==> config.mk <==
export PLATFORM = asap7
export DESIGN_NAME = ip_codma_write_machine_flat
export DESIGN_NICKNAME = d
export VERILOG_FILES = /design/src/rtl/ip_codma_pkg.sv /design/src/rtl/mem_interface.sv /design/src/rtl/ip_codma_write_machine.sv /design/src/flat_wrapper.sv
export SDC_FILE = /design/constraint.sdc
export NUM_CORES = 1
export LEC_CHECK = 0
export ABC_AREA = 1
export ABC_CLOCK_PERIOD_IN_PS = 540
export BUFFER_PORTS_ARGS = -buffer_cell BUFx2_ASAP7_75t_R
export CORE_AREA = 1.2 1.2 20.2 20.4
export CORNER = TC
export DETAILED_ROUTE_END_ITERATION = 10
export DIE_AREA = 0 0 21.4 21.6
export PLACE_DENSITY_LB_ADDON = 0.25
export SETUP_SLACK_MARGIN = 50.0
export SLEW_MARGIN = 40
export SYNTH_ARGS = -nofsm -noshare
export SYNTH_HDL_FRONTEND = slang
export SYNTH_SLANG_ARGS = --single-unit
==> constraint.sdc <==
# times in ps, capacitances in fF
create_clock -name clk_i -period 540 [get_ports clk_i]
set_input_delay 81 -clock clk_i [delete_from_list [all_inputs] [get_ports clk_i]]
set_output_delay 81 -clock clk_i [all_outputs]
set_load 5 [all_outputs]
==> src/rtl/ip_codma_pkg.sv <==
// ip_codma_pkg: shared types, size codes and beat-count helper for the codma read/write machines.
package ip_codma_pkg;

   typedef enum logic [1:0] {
      WR_IDLE    = 2'd0,
      WR_ASK     = 2'd1,
      WR_GRANTED = 2'd2,
      WR_UNUSED  = 2'd3
   } write_state_t;

   typedef enum logic [2:0] {
      DMA_IDLE  = 3'd0,
      DMA_READ  = 3'd1,
      DMA_WRITE = 3'd2,
      DMA_DONE  = 3'd3,
      DMA_ERROR = 3'd4
   } dma_state_t;

   localparam logic [3:0] SIZE_2W = 4'd3;
   localparam logic [3:0] SIZE_6W = 4'd8;
   localparam logic [3:0] SIZE_8W = 4'd9;

   // Zero beats marks an illegal size code.
   function automatic logic [2:0] size_beats(input logic [3:0] size);
      return (size == SIZE_8W) ? 3'd4 :
             (size == SIZE_6W) ? 3'd3 :
             (size == SIZE_2W) ? 3'd1 : 3'd0;
   endfunction

endpackage

==> src/rtl/mem_interface.sv <==
// mem_interface: codma memory bus with request/grant arbitration and a valid/ready write channel.
interface mem_interface;
   logic        req;
   logic        write;
   logic [31:0] addr;
   logic [3:0]  size;
   logic [63:0] write_data;
   logic        write_valid;
   logic        grant;
   logic        write_ready;
   logic        error;

   modport master (
      output req, write, addr, size, write_data, write_valid,
      input  grant, write_ready, error
   );

   modport slave (
      input  req, write, addr, size, write_data, write_valid,
      output grant, write_ready, error
   );
endinterface

==> src/rtl/ip_codma_write_machine.sv <==
// ip_codma_write_machine: bursts the 8x32 data register to memory as 64-bit beats.
// Moore outputs; stop beats fault, fault beats the normal transitions.
module ip_codma_write_machine
   import ip_codma_pkg::*;
(
   input  logic              clk_i,
   input  logic              reset_n_i,
   input  logic              need_write_i,
   input  logic              stop_i,
   input  logic [31:0]       addr_i,
   input  logic [3:0]        size_i,
   input  logic [7:0][31:0]  data_reg_i,
   output logic              wr_done_o,
   output logic              wr_state_error,
   mem_interface.master      bus_if,
   output write_state_t      wr_state_r,
   output write_state_t      wr_state_next_s,
   input  dma_state_t        dma_state_r
);

   logic [31:0]      addr_r;
   logic [3:0]       size_r;
   logic [7:0][31:0] data_r;
   logic [2:0]       idx;
   logic [2:0]       last_idx;
   logic             fault, accept, legal, fire, last;

   assign fault    = bus_if.error | (dma_state_r == DMA_ERROR);
   assign accept   = (wr_state_r == WR_IDLE) & need_write_i & ~stop_i & ~fault;
   assign legal    = size_beats(size_i) != 3'd0;
   assign fire     = (wr_state_r == WR_GRANTED) & bus_if.write_ready;
   assign last_idx = 3'({size_beats(size_r), 1'b0} - 4'd2);
   assign last     = fire & (idx == last_idx);

   always_comb begin
      case (wr_state_r)
         WR_IDLE:    wr_state_next_s = accept ? (legal ? WR_ASK : WR_UNUSED) : WR_IDLE;
         WR_ASK:     wr_state_next_s = bus_if.grant ? WR_GRANTED : WR_ASK;
         WR_GRANTED: wr_state_next_s = last ? WR_IDLE : WR_GRANTED;
         default:    wr_state_next_s = WR_IDLE;
      endcase
      if (stop_i || fault) wr_state_next_s = WR_IDLE;
   end

   always_ff @(posedge clk_i or negedge reset_n_i) begin
      if (!reset_n_i) begin
         wr_state_r     <= WR_IDLE;
         wr_done_o      <= 1'b0;
         wr_state_error <= 1'b0;
         addr_r         <= '0;
         size_r         <= '0;
         data_r         <= '0;
         idx            <= '0;
      end else begin
         wr_state_r     <= wr_state_next_s;
         wr_done_o      <= last & ~stop_i & ~fault;
         wr_state_error <= stop_i ? wr_state_error : fault ? 1'b1 : accept ? ~legal : wr_state_error;
         idx            <= (accept || wr_state_next_s == WR_IDLE) ? 3'd0 : fire ? idx + 3'd2 : idx;
         if (accept) begin
            addr_r <= addr_i;
            size_r <= size_i;
            data_r <= data_reg_i;
         end
      end
   end

   // idx is always even, so the upper word of the pair is idx with bit 0 set.
   assign bus_if.req         = (wr_state_r == WR_ASK) | (wr_state_r == WR_GRANTED);
   assign bus_if.write       = bus_if.req;
   assign bus_if.addr        = addr_r;
   assign bus_if.size        = size_r;
   assign bus_if.write_valid = wr_state_r == WR_GRANTED;
   assign bus_if.write_data  = {data_r[{idx[2:1], 1'b1}], data_r[idx]};

endmodule

==> src/flat_wrapper.sv <==
// flat-port wrapper written by rule: the top's interface ports become plain ports
module ip_codma_write_machine_flat import ip_codma_pkg::*;
  (clk_i, reset_n_i, need_write_i, stop_i, addr_i, size_i, data_reg_i, wr_done_o, wr_state_error, wr_state_r, wr_state_next_s, dma_state_r, bus_if_req, bus_if_write, bus_if_addr, bus_if_size, bus_if_write_data, bus_if_write_valid, bus_if_grant, bus_if_write_ready, bus_if_error);
  mem_interface bus_if_i ();
  input  logic clk_i;
  input  logic reset_n_i;
  input  logic need_write_i;
  input  logic stop_i;
  input  logic [31:0] addr_i;
  input  logic [3:0] size_i;
  input  logic [7:0][31:0] data_reg_i;
  output logic wr_done_o;
  output logic wr_state_error;
  output write_state_t wr_state_r;
  output write_state_t wr_state_next_s;
  input  dma_state_t dma_state_r;
  output wire logic [$bits(bus_if_i.req)-1:0] bus_if_req;
  output wire logic [$bits(bus_if_i.write)-1:0] bus_if_write;
  output wire logic [$bits(bus_if_i.addr)-1:0] bus_if_addr;
  output wire logic [$bits(bus_if_i.size)-1:0] bus_if_size;
  output wire logic [$bits(bus_if_i.write_data)-1:0] bus_if_write_data;
  output wire logic [$bits(bus_if_i.write_valid)-1:0] bus_if_write_valid;
  input wire logic [$bits(bus_if_i.grant)-1:0] bus_if_grant;
  input wire logic [$bits(bus_if_i.write_ready)-1:0] bus_if_write_ready;
  input wire logic [$bits(bus_if_i.error)-1:0] bus_if_error;
  assign bus_if_req = bus_if_i.req;
  assign bus_if_write = bus_if_i.write;
  assign bus_if_addr = bus_if_i.addr;
  assign bus_if_size = bus_if_i.size;
  assign bus_if_write_data = bus_if_i.write_data;
  assign bus_if_write_valid = bus_if_i.write_valid;
  assign bus_if_i.grant = bus_if_grant;
  assign bus_if_i.write_ready = bus_if_write_ready;
  assign bus_if_i.error = bus_if_error;
  ip_codma_write_machine u_core (.clk_i(clk_i), .reset_n_i(reset_n_i), .need_write_i(need_write_i), .stop_i(stop_i), .addr_i(addr_i), .size_i(size_i), .data_reg_i(data_reg_i), .wr_done_o(wr_done_o), .wr_state_error(wr_state_error), .bus_if(bus_if_i), .wr_state_r(wr_state_r), .wr_state_next_s(wr_state_next_s), .dma_state_r(dma_state_r));
endmodule
=== Word level (Yosys, flattened, before mapping) ===
Cells that the tools add are included.

* Register bits after elaboration: 299
* Input port bits: 302
* Output and inout port bits: 109
* Word-level logic and storage cells: 68

* Eq/ne operators: 10
* Reduce and logical (&&, ||, !) cells: 8
* Magnitude comparators: 2
* Bitwise gates (word level): 12
* Multiplexer cells: 20
* $add $sub $neg: 2

{| class="wikitable"
|+ Operator list
! cell !! number
|-
| binary-select mux 32 bit (select 3 bit) || 1
|-
| binary-select mux 32 bit (select 2 bit) || 1
|-
| 2-to-1 mux 32 bit || 2
|-
| == test 4 bit, second input constant || 4
|-
| 2-to-1 mux 2 bit || 7
|-
| 2-to-1 mux 3 bit || 4
|-
| == test 4 x 2 -> 1 bit, second input constant || 2
|-
| < comparator 3 x 4 -> 1 bit, second input constant || 2
|-
| bitwise AND 1 bit || 7
|-
| one-hot mux 2 bit (3 select lines) || 1
|-
| logical NOT 2 bit || 2
|-
| 2-to-1 mux 1 bit || 4
|-
| nonzero test 2 bit || 2
|-
| adder 3 x 2 -> 3 bit, second input constant || 1
|-
| == test 3 bit || 1
|-
| == test 3 bit, second input constant || 1
|-
| inverter 1 bit || 3
|-
| nonzero test 3 bit || 1
|-
| subtractor 3 x 2 -> 3 bit, second input constant || 1
|-
| == test 2 x 1 -> 1 bit, second input constant || 1
|-
| == test 2 bit, second input constant || 1
|-
| logical OR 1 bit || 2
|-
| OR 1 bit || 2
|-
| AND reduction 2 bit || 1
|}

=== Logic depth before layout (Yosys ltp) ===
Gate-level depths: netlist (run 1).

* Depth in word-level cells: 13
* Depth in mapped cells: 11
* Mapped depth without buffers: 8

=== Worst setup path after synthesis (run 1) ===
No wires, ideal clock.

* Kind: flip-flop to output port
* Start point: register u_core.wr_state_r[0]
* End point: output port wr_state_next_s[1]
* Cell stages (with the launch flop): 8
* Data required time: 459.0 ps
* Arrival time: 266.7 ps
* Path buffers: 0
* Path slack: 192.3 ps
* Cells stage by stage: DFFASRHQNx1 -> INVx1 -> NOR2x1 -> NAND2x1 -> AOI21x1 -> AOI21x1 -> OAI21x1 -> INVx1

* Elaborated cells on any way between the ends: 12
* Classes of those cells: eq/ne (2); mux (4); bitwise (5); reduce/logical (1)

{| class="wikitable"
|+ RTL lines
! item !! RTL line !! text
|-
| from (decl) || ip_codma_write_machine.sv:16 || <nowiki>output write_state_t wr_state_r,</nowiki>
|-
| from (signal assigned) || ip_codma_write_machine.sv:55 || <nowiki>wr_state_r <= wr_state_next_s;</nowiki>
|-
| == test 2 bit * || n/a ||
|-
| via bus_if_write_valid || flat_wrapper.sv:22 || <nowiki>output wire logic [$bits(bus_if_i.write_valid)-1:0] bus_if_write_valid;</nowiki>
|-
| bitwise AND 1 bit || ip_codma_write_machine.sv:31 || <nowiki>assign fire = (wr_state_r == WR_GRANTED) & bus_if.write_ready;</nowiki>
|-
| bitwise AND 1 bit || ip_codma_write_machine.sv:33 || <nowiki>assign last = fire & (idx == last_idx);</nowiki>
|-
| 2-to-1 mux 2 bit || ip_codma_write_machine.sv:39 || <nowiki>WR_GRANTED: wr_state_next_s = last ? WR_IDLE : WR_GRANTED;</nowiki>
|-
| one-hot mux 2 bit (3 select lines) * || ip_codma_write_machine.sv:36 || <nowiki>case (wr_state_r)</nowiki>
|-
| 2-to-1 mux 2 bit * || ip_codma_write_machine.sv:42 || <nowiki>if (stop_i || fault) wr_state_next_s = WR_IDLE;</nowiki>
|-
| to (decl) || flat_wrapper.sv:15 || <nowiki>output write_state_t wr_state_next_s;</nowiki>
|}

The timed path passes the listed nets; every way through them passes the cells marked *.

=== Final worst setup path (run 1) ===
* Start point: register u_core.idx[1]
* End point: output port bus_if_write_data[39]

* Longest elaborated chain between the ends: 2

{| class="wikitable"
|+ Ends and longest elaborated chain
! item !! RTL line !! text
|-
| from (decl) || ip_codma_write_machine.sv:24 || <nowiki>logic [2:0] idx;</nowiki>
|-
| from (signal assigned) || ip_codma_write_machine.sv:58 || <nowiki>idx <= (accept || wr_state_next_s == WR_IDLE) ? 3'd0 : fire ? idx + 3'd2 : idx;</nowiki>
|-
| binary-select mux 32 bit (select 2 bit) || ip_codma_write_machine.sv:73 || <nowiki>assign bus_if.write_data = {data_r[{idx[2:1], 1'b1}], data_r[idx]};</nowiki>
|-
| 2-to-1 mux 32 bit (implied by the code) || ip_codma_write_machine.sv:73 ||
|-
| to (decl) || flat_wrapper.sv:21 || <nowiki>output wire logic [$bits(bus_if_i.write_data)-1:0] bus_if_write_data;</nowiki>
|}

Every way passes these cells. The select of a mux whose other input is x is not followed.

==> summary.txt, run 1 <==
status - complete, no violations
share of layout cells above drive strength 1 - 30.3%
Core Region - 358 um^2
internal power - 1.32 mW
Routed Antenna Nets - 0
later-pin clock latency in the skew report - 96 ps
area growth from synthesis to layout - 29.0%
syn avg cell area - 0.148 um^2
GRT Resource Usage Total - 12.8%
port buffer count - 410
average vias per placed instance - 6.88
NumNets Final - 2498
leakage power - 180 nW
unrepaired setup endpoints after global routing - no
die area - 462 um^2
Worst slew margin - 44.1%
Netlist cell types - 25
gpl congestion - 0.576
DP Wirelength - 3560 um
final period utilization - 87.2%
Post CTS Setup Buffer Count - 0
CP Launch Type - flop
CTS Buf Count - 37
clock sink count - 298
Most used DFF post-synth - DFFASRHQNx1
CTS root buf - BUFx4
Post-synth top cells - AO21x1, DFFASRHQNx1, NOR2x1, NAND2x1, BUFx2
final core utilization - 75.3%
Peak VDD IR - 2.04 mV
most common cell in the netlist - AO21x1
Gate power share - 29.8%
routed via count - 16230
Power Dens Cells - 7180 nW/um^2
Final Hold Viols - 0
Setup crit end kind - output port
Cells after Synth - 1413
H-tree depth - 2
Diodes inserted - 0
Reg power frac - 42.7%
Slew Limit Fails - 0
Routed WL - 5200 um
sequential area share after synthesis - 54.0%
Final Total Pwr - 1.94 mW
Congestion Overflow GR - 0
Sw Ratio - 31.8%
first-pass GRT wire length - 7690 um
cell taking the most area after synthesis - DFFASRHQNx1
asr flop ratio synth - 100%
Max Cap Viol - 0
Syn Std Cell Area - 209 um^2
fin crit period - 471 ps
worst path arrival time - 390 ps
Setup Skew - 6.83 ps
Crit Path Max Fanout - 55
Cell Rows - 70
CTS tree - done
#FFs+latches synth - 298
I/O pin count - 411
deepest clock path buffer count - 3
vias in the first global route - 14851
NetSw - 0.615 mW
worst hold path class - input pin to flop
pin count of the biggest net entering global routing - 131
Max Fclk - 2.12 GHz
die width - 21.4 um
Residual DRC - 0
critical path data required time - 459 ps
share of the synthesized area in the top cell type - 54.0%
Least-Margin Pin Slew - 179 ps
YS warnings - 1
initial core utilization - 58.4%
setup violators final - 0
Clk pwr share - 27.4%
ranking of synthesized cells by area - DFFASRHQNx1, AO21x1, NOR2x1
Worst-path clk slew - 15 ps
Pre-antenna DRT Iters - 4
WS Path Type - flop to output port
Die Y-Extent - 21.6 um
First DRT Iteration DRCs - 445
WL/cell - 2.21 um
Fin Setup TNS - 0 ps
[stage by stage]
| step | hold slack (ps) | cells | worst slack, ps | instance area [um^2] |
|---|---|---|---|---|
| global placement | 59.7 | 2172 | 154 | 250 |
| floorplan | 55.1 | 1710 | 192 | 222 |
| detailed placement | 59.9 | 2172 | 151 | 250 |
| CTS | 0.468 | 2233 | 59.9 | 259 |
| global route | -0.445 | 2358 | 53.5 | 270 |
| finish | 6.44 | 2358 | 69.1 | 270 |
[layer usage]
layer  wire, um  up-vias  global-route usage, %
M6            0        0                      0
M2         1560     8513                   28.6
M3         2460     1484                   24.5
M5          307        0                   4.77
M7            0        -                      0
M1            -     5961                      -
M4          877      272                   5.72
[worst paths after layout]
path,from,depth (start not counted),slack [ps],end
min in group asynchronous,reset_n_i,3,22,u_core.data_r[82]
worst min register to register,u_core.wr_state_error,1,60,u_core.wr_state_error
worst min-delay path,data_reg_i[82],2,6,u_core.data_r[82]
worst max-delay path,u_core.idx[1],6,69,bus_if_write_data[39]
max in group asynchronous,reset_n_i,5,349,u_core.data_r[185]
worst max register to register,u_core.wr_state_r[1],6,153,u_core.data_r[178]
[kinds of logic (layout without fill, tap and decap cells)]
family          Yosys count  count (layout)  share of synthesized area [%]
compound gates          561             561                           24.0
buf+inv                 168             676                           5.72
xor+xnor                  2               2                          0.153
other cells               1             298                         0.0209
simple gates            383             383                           16.1
flops                   298             298                           54.0
[final cells by class]
| cell class | count | area (um^2) |
|---|---|---|
| clock buffer | 58 | 8.75 |
| timing repair buffer | 559 | 43.9 |
| multi-input combinational | 946 | 84.2 |
| fill | 1683 | 88.5 |
| clock inverter | 3 | 0.219 |
| sequential | 298 | 113 |
| inverter | 56 | 2.65 |
| tie | 298 | 13.0 |
| tap | 140 | 4.08 |
[critical path: stages (launching register included)]
cell and delay (ps):
DFFASRHQNx1 80, BUFx6f 42, BUFx24 41, AO21x1 37, AO21x1 26, NAND2x1 14, BUFx2 30
[state kept, by name, indices dropped and copies added (netlist names)]
register and count:
u_core.bus_if.addr 32, u_core.bus_if.size 4, u_core.data_r 256, u_core.idx 2, u_core.wr_done_o 1, u_core.wr_state_error 1
u_core.wr_state_r 2
[layout by cell type, fill, tap and decap left out, drive strengths merged]
master,netlist,layout
AND2,2,2
AND3,35,35
AND4,1,1
AO21,548,548
AOI21,2,2
AOI211,3,3
AOI22,1,1
BUF,112,617
DFFASRHQN,298,298
INV,56,59
NAND2,77,77
NAND3,1,1
NOR2,266,266
OA21,3,3
OAI21,4,4
OR2,1,1
TIEHI,1,298
XOR2,2,2
[what timing repair did]
item	in CTS	in global routing
gates resized for setup	0	2
endpoints found under the setup margin	0	24
endpoints found under the hold margin	0	136
hold buffers	0	119
[power by group through the flow]
stage                     Sequential (mW)  Clock (mW)  Combinational [mW]
after floorplan                     0.824           0               0.425
after global placement              0.834           0               0.548
after detailed placement            0.837           0               0.555
after CTS                           0.827       0.533               0.558
after global routing                0.835       0.556               0.602
final                               0.828       0.531               0.577
Note: power is estimated with default switching activity, not from simulation.
==> inputs of run 2 (changes only) <==
--- a/config.mk
+++ b/config.mk
@@ -13,6 +13,7 @@
 export DETAILED_ROUTE_END_ITERATION = 10
 export DIE_AREA = 0 0 21.4 21.6
 export PLACE_DENSITY_LB_ADDON = 0.25
+export RECOVER_POWER = 50
 export SETUP_SLACK_MARGIN = 50.0
 export SLEW_MARGIN = 40
 export SYNTH_ARGS = -nofsm -noshare
==> run 2 against run 1 <==
Net effect: the flow now finishes with violations (slew limit); critical path depth stayed put; sequential power hardly changed; maximum frequency is 0.41% lower; via count is 0.78% higher; largest power group unchanged; die area stayed put; largest cell class unchanged; design area is 0.41% lower.
==> summary.txt, run 2 (same netlist as run 1, synthesis figures left out) <==
first-pass GRT wire length - 7690 um
CTS root buf - BUFx4
Max Fclk - 2.11 GHz
DP Wirelength - 3560 um
initial core utilization - 58.4%
clock sink count - 298
Routed Antenna Nets - 0
Peak VDD IR - 2.04 mV
most common cell after layout, fill and taps aside - BUFx2
CP max stage cell - DFFASRHQNx1
H-tree depth - 2
worst hold slack - 6.06 ps
Crit Path Max Fanout - 55
GRT Resource Usage Total - 12.8%
Diodes inserted - 0
Worst slew margin - -0.0691%
worst path arrival time - 392 ps
Setup crit end kind - output port
leakage power - 178 nW
NumNets Final - 2498
final period utilization - 87.6%
R2R depth - 6
First DRT Iteration DRCs - 457
vias in the first global route - 14851
Residual DRC - 0
critical path data required time - 459 ps
fillcell total - 1697
largest reg by FF count - u_core.data_r
failing checks - slew limit
Power Dens Cells - 7200 nW/um^2
Reg power frac - 42.8%
Post CTS Setup Buffer Count - 0
share of layout cells above drive strength 1 - 30.3%
worst hold path class - input pin to flop
status - complete, but fails checks
Gate power share - 29.7%
Worst-path clk slew - 15 ps
commonest cells after routing, fill and taps aside - BUFx2, AO21x1, DFFASRHQNx1, TIEHIx1, NOR2x1
I/O pin count - 411
Routed WL - 5220 um
worst r2r src - u_core.wr_state_r[1]
fin crit period - 473 ps
Slew Limit Fails - 4
reg2reg end - u_core.data_r[178]
area growth from synthesis to layout - 28.5%
Max Cap Viol - 0
Cell Rows - 70
Congestion Overflow GR - 0
internal power - 1.32 mW
setup violators final - 0
max FFs per register - 256
CP cell instances - BUFx6f, BUFx24, AO21x1, AO21x1, NAND2x1, BUFx2
Fin Setup TNS - 0 ps
Core Region - 358 um^2
pin count of the biggest net entering global routing - 131
WS Path Type - flop to output port
Die Y-Extent - 21.6 um
deepest clock path buffer count - 3
WL/cell - 2.21 um
unrepaired setup endpoints after global routing - no
later-pin clock latency in the skew report - 96 ps
routed via count - 16356
R2R Setup Slk - 110 ps
Final Hold Viols - 0
Register Area - 113 um^2
Least-Margin Pin Slew - 320 ps
NetSw - 0.616 mW
crit path from - u_core.idx[1]
Setup Skew - 6.71 ps
die area - 462 um^2
CP max stage delay - 80 ps
Pre-antenna DRT Iters - 4
Sw Ratio - 31.8%
gpl congestion - 0.576
CP Capture Point - bus_if_write_data[39]
CTS tree - done
average vias per placed instance - 6.94
port buffer count - 410
CTS Buf Count - 37
crit-path most repeated cell - AO21x1
area of the multi-input gates - 84.1 um^2
Clk pwr share - 27.5%
CP Launch Type - flop
die width - 21.4 um
-- run 2: cell types whose count changed in the layout (fill, tap and decap cells not counted) --
cell	change
NAND2x1	+1
NAND2x2	-1
BUFx3	-4
BUFx8	-1
BUFx6f	-2
BUFx24	-2
BUFx2	+9
-- run 2: worst min path at each step --
stage	startpoint	end	slack, ps	depth (start not counted)
final	data_reg_i[82]	u_core.data_r[82]	6	2
after global routing	data_reg_i[196]	u_core.data_r[196]	-0.4	2
after CTS	data_reg_i[121]	u_core.data_r[121]	0.5	2
after detailed placement	u_core.wr_state_error	u_core.wr_state_error	60	1
after global placement	u_core.wr_state_error	u_core.wr_state_error	60	1
after floorplan	u_core.wr_state_error	u_core.wr_state_error	55	1
-- run 2: cell type report --
type	instances	share of cell area, %
Sequential cell	298	42.1
Multi-Input combinational cell	946	31.3
Timing Repair Buffer	559	15.9
Tie cell	298	4.85
Clock buffer	58	3.26
Tap cell	140	1.52
Inverter	56	0.988
Clock inverter	3	0.0814
-- run 2: worst max-delay path: cells and delay by family, from the launching register on --
kind,cells,cell delay (ps)
flip-flops,1,80
AND/OR/NAND/NOR,1,14
AO/OA/AOI/OAI,2,63
buffers and inverters,3,113
-- run 2: what timing repair did --
action / 4_1_cts / 5_1_grt
hold endpoints to repair: 0 / 136
hold buffers: 0 / 119
gates resized for setup: 0 / 2
setup endpoints to repair: 0 / 24
-- run 2: power groups by stage --
| stage | Combinational, mW | Sequential, mW | Clock (mW) |
|---|---|---|---|
| 2_1_floorplan | 0.425 | 0.824 | 0 |
| 3_3_place_gp | 0.548 | 0.834 | 0 |
| 3_5_place_dp | 0.555 | 0.837 | 0 |
| 4_1_cts | 0.558 | 0.827 | 0.533 |
| 5_1_grt | 0.600 | 0.835 | 0.556 |
| 6_report | 0.575 | 0.828 | 0.532 |
-- run 2: per-stage QoR --
stage	setup WS [ps]	cell area [um^2]	utilization (%)	std cells	total power [mW]
floorplan	192	222	-	1710	1.25
global placement	154	250	69.7	2172	1.38
detailed placement	151	250	69.7	2172	1.39
CTS	59.9	259	72.2	2233	1.92
global route	53.5	269	75.0	2358	1.99
finish	67.1	269	75.0	2358	1.93
-- run 2: per-layer routing --
layer,wire length [um],part of all wire (%),global-route usage (%)
M5,311,6.0,4.77
M3,2470,47,24.5
M6,0,0,0
M2,1570,30,28.6
M7,0,0,0
M4,873,17,5.72
==> inputs of run 3 (changes only) <==
--- a/config.mk
+++ b/config.mk
@@ -8,10 +8,12 @@
 export ABC_AREA = 1
 export ABC_CLOCK_PERIOD_IN_PS = 540
 export BUFFER_PORTS_ARGS = -buffer_cell BUFx2_ASAP7_75t_R
-export CORE_AREA = 1.2 1.2 20.2 20.4
+export CORE_AREA = 1.2 1.2 20 20.2
 export CORNER = TC
+export CTS_BUF_LIST = BUFx4_ASAP7_75t_R
 export DETAILED_ROUTE_END_ITERATION = 10
-export DIE_AREA = 0 0 21.4 21.6
+export DIE_AREA = 0 0 21.2 21.4
+export HOLD_SLACK_MARGIN = 15.0
 export PLACE_DENSITY_LB_ADDON = 0.25
 export RECOVER_POWER = 50
 export SETUP_SLACK_MARGIN = 50.0
==> run 3 against run 2 <==
Net effect: the flow still finishes with violations (slew limit); die area decreased by 1.9%; worst hold slack improved by 15 ps; design area increased by 11%; critical path type unchanged; critical path depth unchanged; clock-buffer cell count increased by 14; routed wire length increased by 31%; largest cell class unchanged; clock power decreased by 9.6%; largest power group unchanged; sequential power increased by 0.8%; first-iteration DRC count increased by 16%; register-to-register slack got worse by 51 ps; final cell count increased by 19%; critical endpoint is now wr_state_next_s[1]; maximum frequency decreased by 4.6%.
==> summary.txt, run 3 (same netlist as run 1, synthesis figures left out) <==
Diodes inserted - 0
Worst slew margin - -4.36%
area growth from synthesis to layout - 43.0%
Cell Rows - 69
leakage power - 206 nW
I/O pin count - 411
Sw Ratio - 34.3%
routed via count - 19661
M2 Wirelength - 1740 um
GRT Resource Usage Total - 16.1%
die width - 21.2 um
Least-Margin Pin Slew - 334 ps
internal power - 1.29 mW
Die Y-Extent - 21.4 um
Power Dens Cells - 6570 nW/um^2
worst hold slack - 21.2 ps
R2R Setup Slk - 60 ps
R2R depth - 6
commonest cells after routing, fill and taps aside - BUFx2, AO21x1, DFFASRHQNx1, TIEHIx1, NOR2x1
Worst-path clk slew - 20 ps
worst hold path class - input pin to flop
critical path data required time - 459 ps
Pre-antenna DRT Iters - 4
WS Path Type - flop to output port
Congestion Overflow GR - 0
first-pass GRT wire length - 9480 um
Reg power frac - 42.5%
Final Hold Viols - 0
CP Launch Type - flop
NetSw - 0.675 mW
Gate power share - 33.0%
M4 routed WL - 1150 um
Core Region - 349 um^2
failing checks - slew limit
status - complete, but fails checks
WL/cell - 2.44 um
reg2reg end - u_core.data_r[201]
vias in the first global route - 17980
H-tree depth - 2
port buffer count - 410
Routed Antenna Nets - 0
pin count of the biggest net entering global routing - 131
crit path from - u_core.wr_state_r[1]
NumNets Final - 2943
most common cell after layout, fill and taps aside - BUFx2
Routed WL - 6850 um
Setup crit end kind - output port
DP Wirelength - 3610 um
Peak VDD IR - 2.23 mV
fillcell total - 1162
Setup Skew - 7.54 ps
Max Fclk - 2.02 GHz
deepest clock path buffer count - 3
largest reg by FF count - u_core.data_r
Routed M3 length - 3530 um
setup violators final - 0
CP Capture Point - wr_state_next_s[1]
later-pin clock latency in the skew report - 103 ps
max FFs per register - 256
Slew Limit Fails - 77
CTS root buf - BUFx4
Post CTS Setup Buffer Count - 0
initial core utilization - 59.9%
Clk pwr share - 24.5%
fin crit period - 496 ps
Fin Setup TNS - 0 ps
CTS Buf Count - 50
Crit Path Max Fanout - 23
worst r2r src - u_core.wr_state_r[1]
CTS tree - done
Max Cap Viol - 0
die area - 454 um^2
worst path arrival time - 415 ps
gpl congestion - 0.580
average vias per placed instance - 7.01
unrepaired setup endpoints after global routing - no
final period utilization - 91.8%
clock sink count - 298
First DRT Iteration DRCs - 531
Residual DRC - 0
share of layout cells above drive strength 1 - 42.0%
[run 3: worst min-delay path by stage]
stage                     depth (start not counted)  slack, ps                  start               endpoint
after floorplan                                   1         55  u_core.wr_state_error  u_core.wr_state_error
after global placement                            1         57  u_core.wr_state_error  u_core.wr_state_error
after detailed placement                          1         58  u_core.wr_state_error  u_core.wr_state_error
after CTS                                         3         15        data_reg_i[114]     u_core.data_r[114]
after global routing                              4         17              size_i[3]  u_core.bus_if.size[3]
final                                             4         21              size_i[3]  u_core.bus_if.size[3]
[run 3: timing repair]
item | 4_1_cts | 5_1_grt
hold buffers | 446 | 105
gates resized for setup | 0 | 2
endpoints found under the hold margin | 312 | 105
setup endpoints to repair | 0 | 17
[run 3: critical path: stages (launching register included)]
cell	delay [ps]
DFFASRHQNx1	74
AND4x1	31
NAND2x1	98
OAI21x1	26
OAI21x1	27
INVx1	20
BUFx2	32
[run 3: area by class of cell]
cell class	count	area, um^2	area share (%)
Tap cell	138	4.02	1.35
Tie cell	298	13.0	4.36
Sequential cell	298	113	37.8
Clock inverter	6	0.365	0.122
Clock buffer	72	7.35	2.46
Multi-Input combinational cell	946	84.1	28.1
Inverter	56	2.64	0.882
Timing Repair Buffer	991	74.6	24.9
[run 3: through the flow]
stage	utilization, %	cells	total power [mW]	setup WS [ps]	cell area [um^2]
6_report	85.7	2805	1.97	44.1	299
5_1_grt	85.7	2805	2.01	29.0	299
4_1_cts	83.5	2698	1.90	51.7	291
3_5_place_dp	72.0	2174	1.39	132	251
3_3_place_gp	71.6	2170	1.38	143	250
2_1_floorplan	-	1710	1.25	192	222
[run 3: layer usage]
metal  vias to the layer above  share of wire (%)  GRT usage [%]
M3                        2368                 52           33.4
M7                           -                  0              0
M4                         395                 17           6.18
M2                       10043                 25           33.8
M5                           0                6.2           5.98
M6                           0                  0              0
M1                        6855                  -              -
[run 3: power by group through the flow]
stage	registers (mW)	logic, mW	clock network (mW)
final	0.835	0.650	0.481
after global routing	0.840	0.671	0.500
after CTS	0.825	0.613	0.467
after detailed placement	0.837	0.556	0
after global placement	0.835	0.547	0
after floorplan	0.824	0.425	0
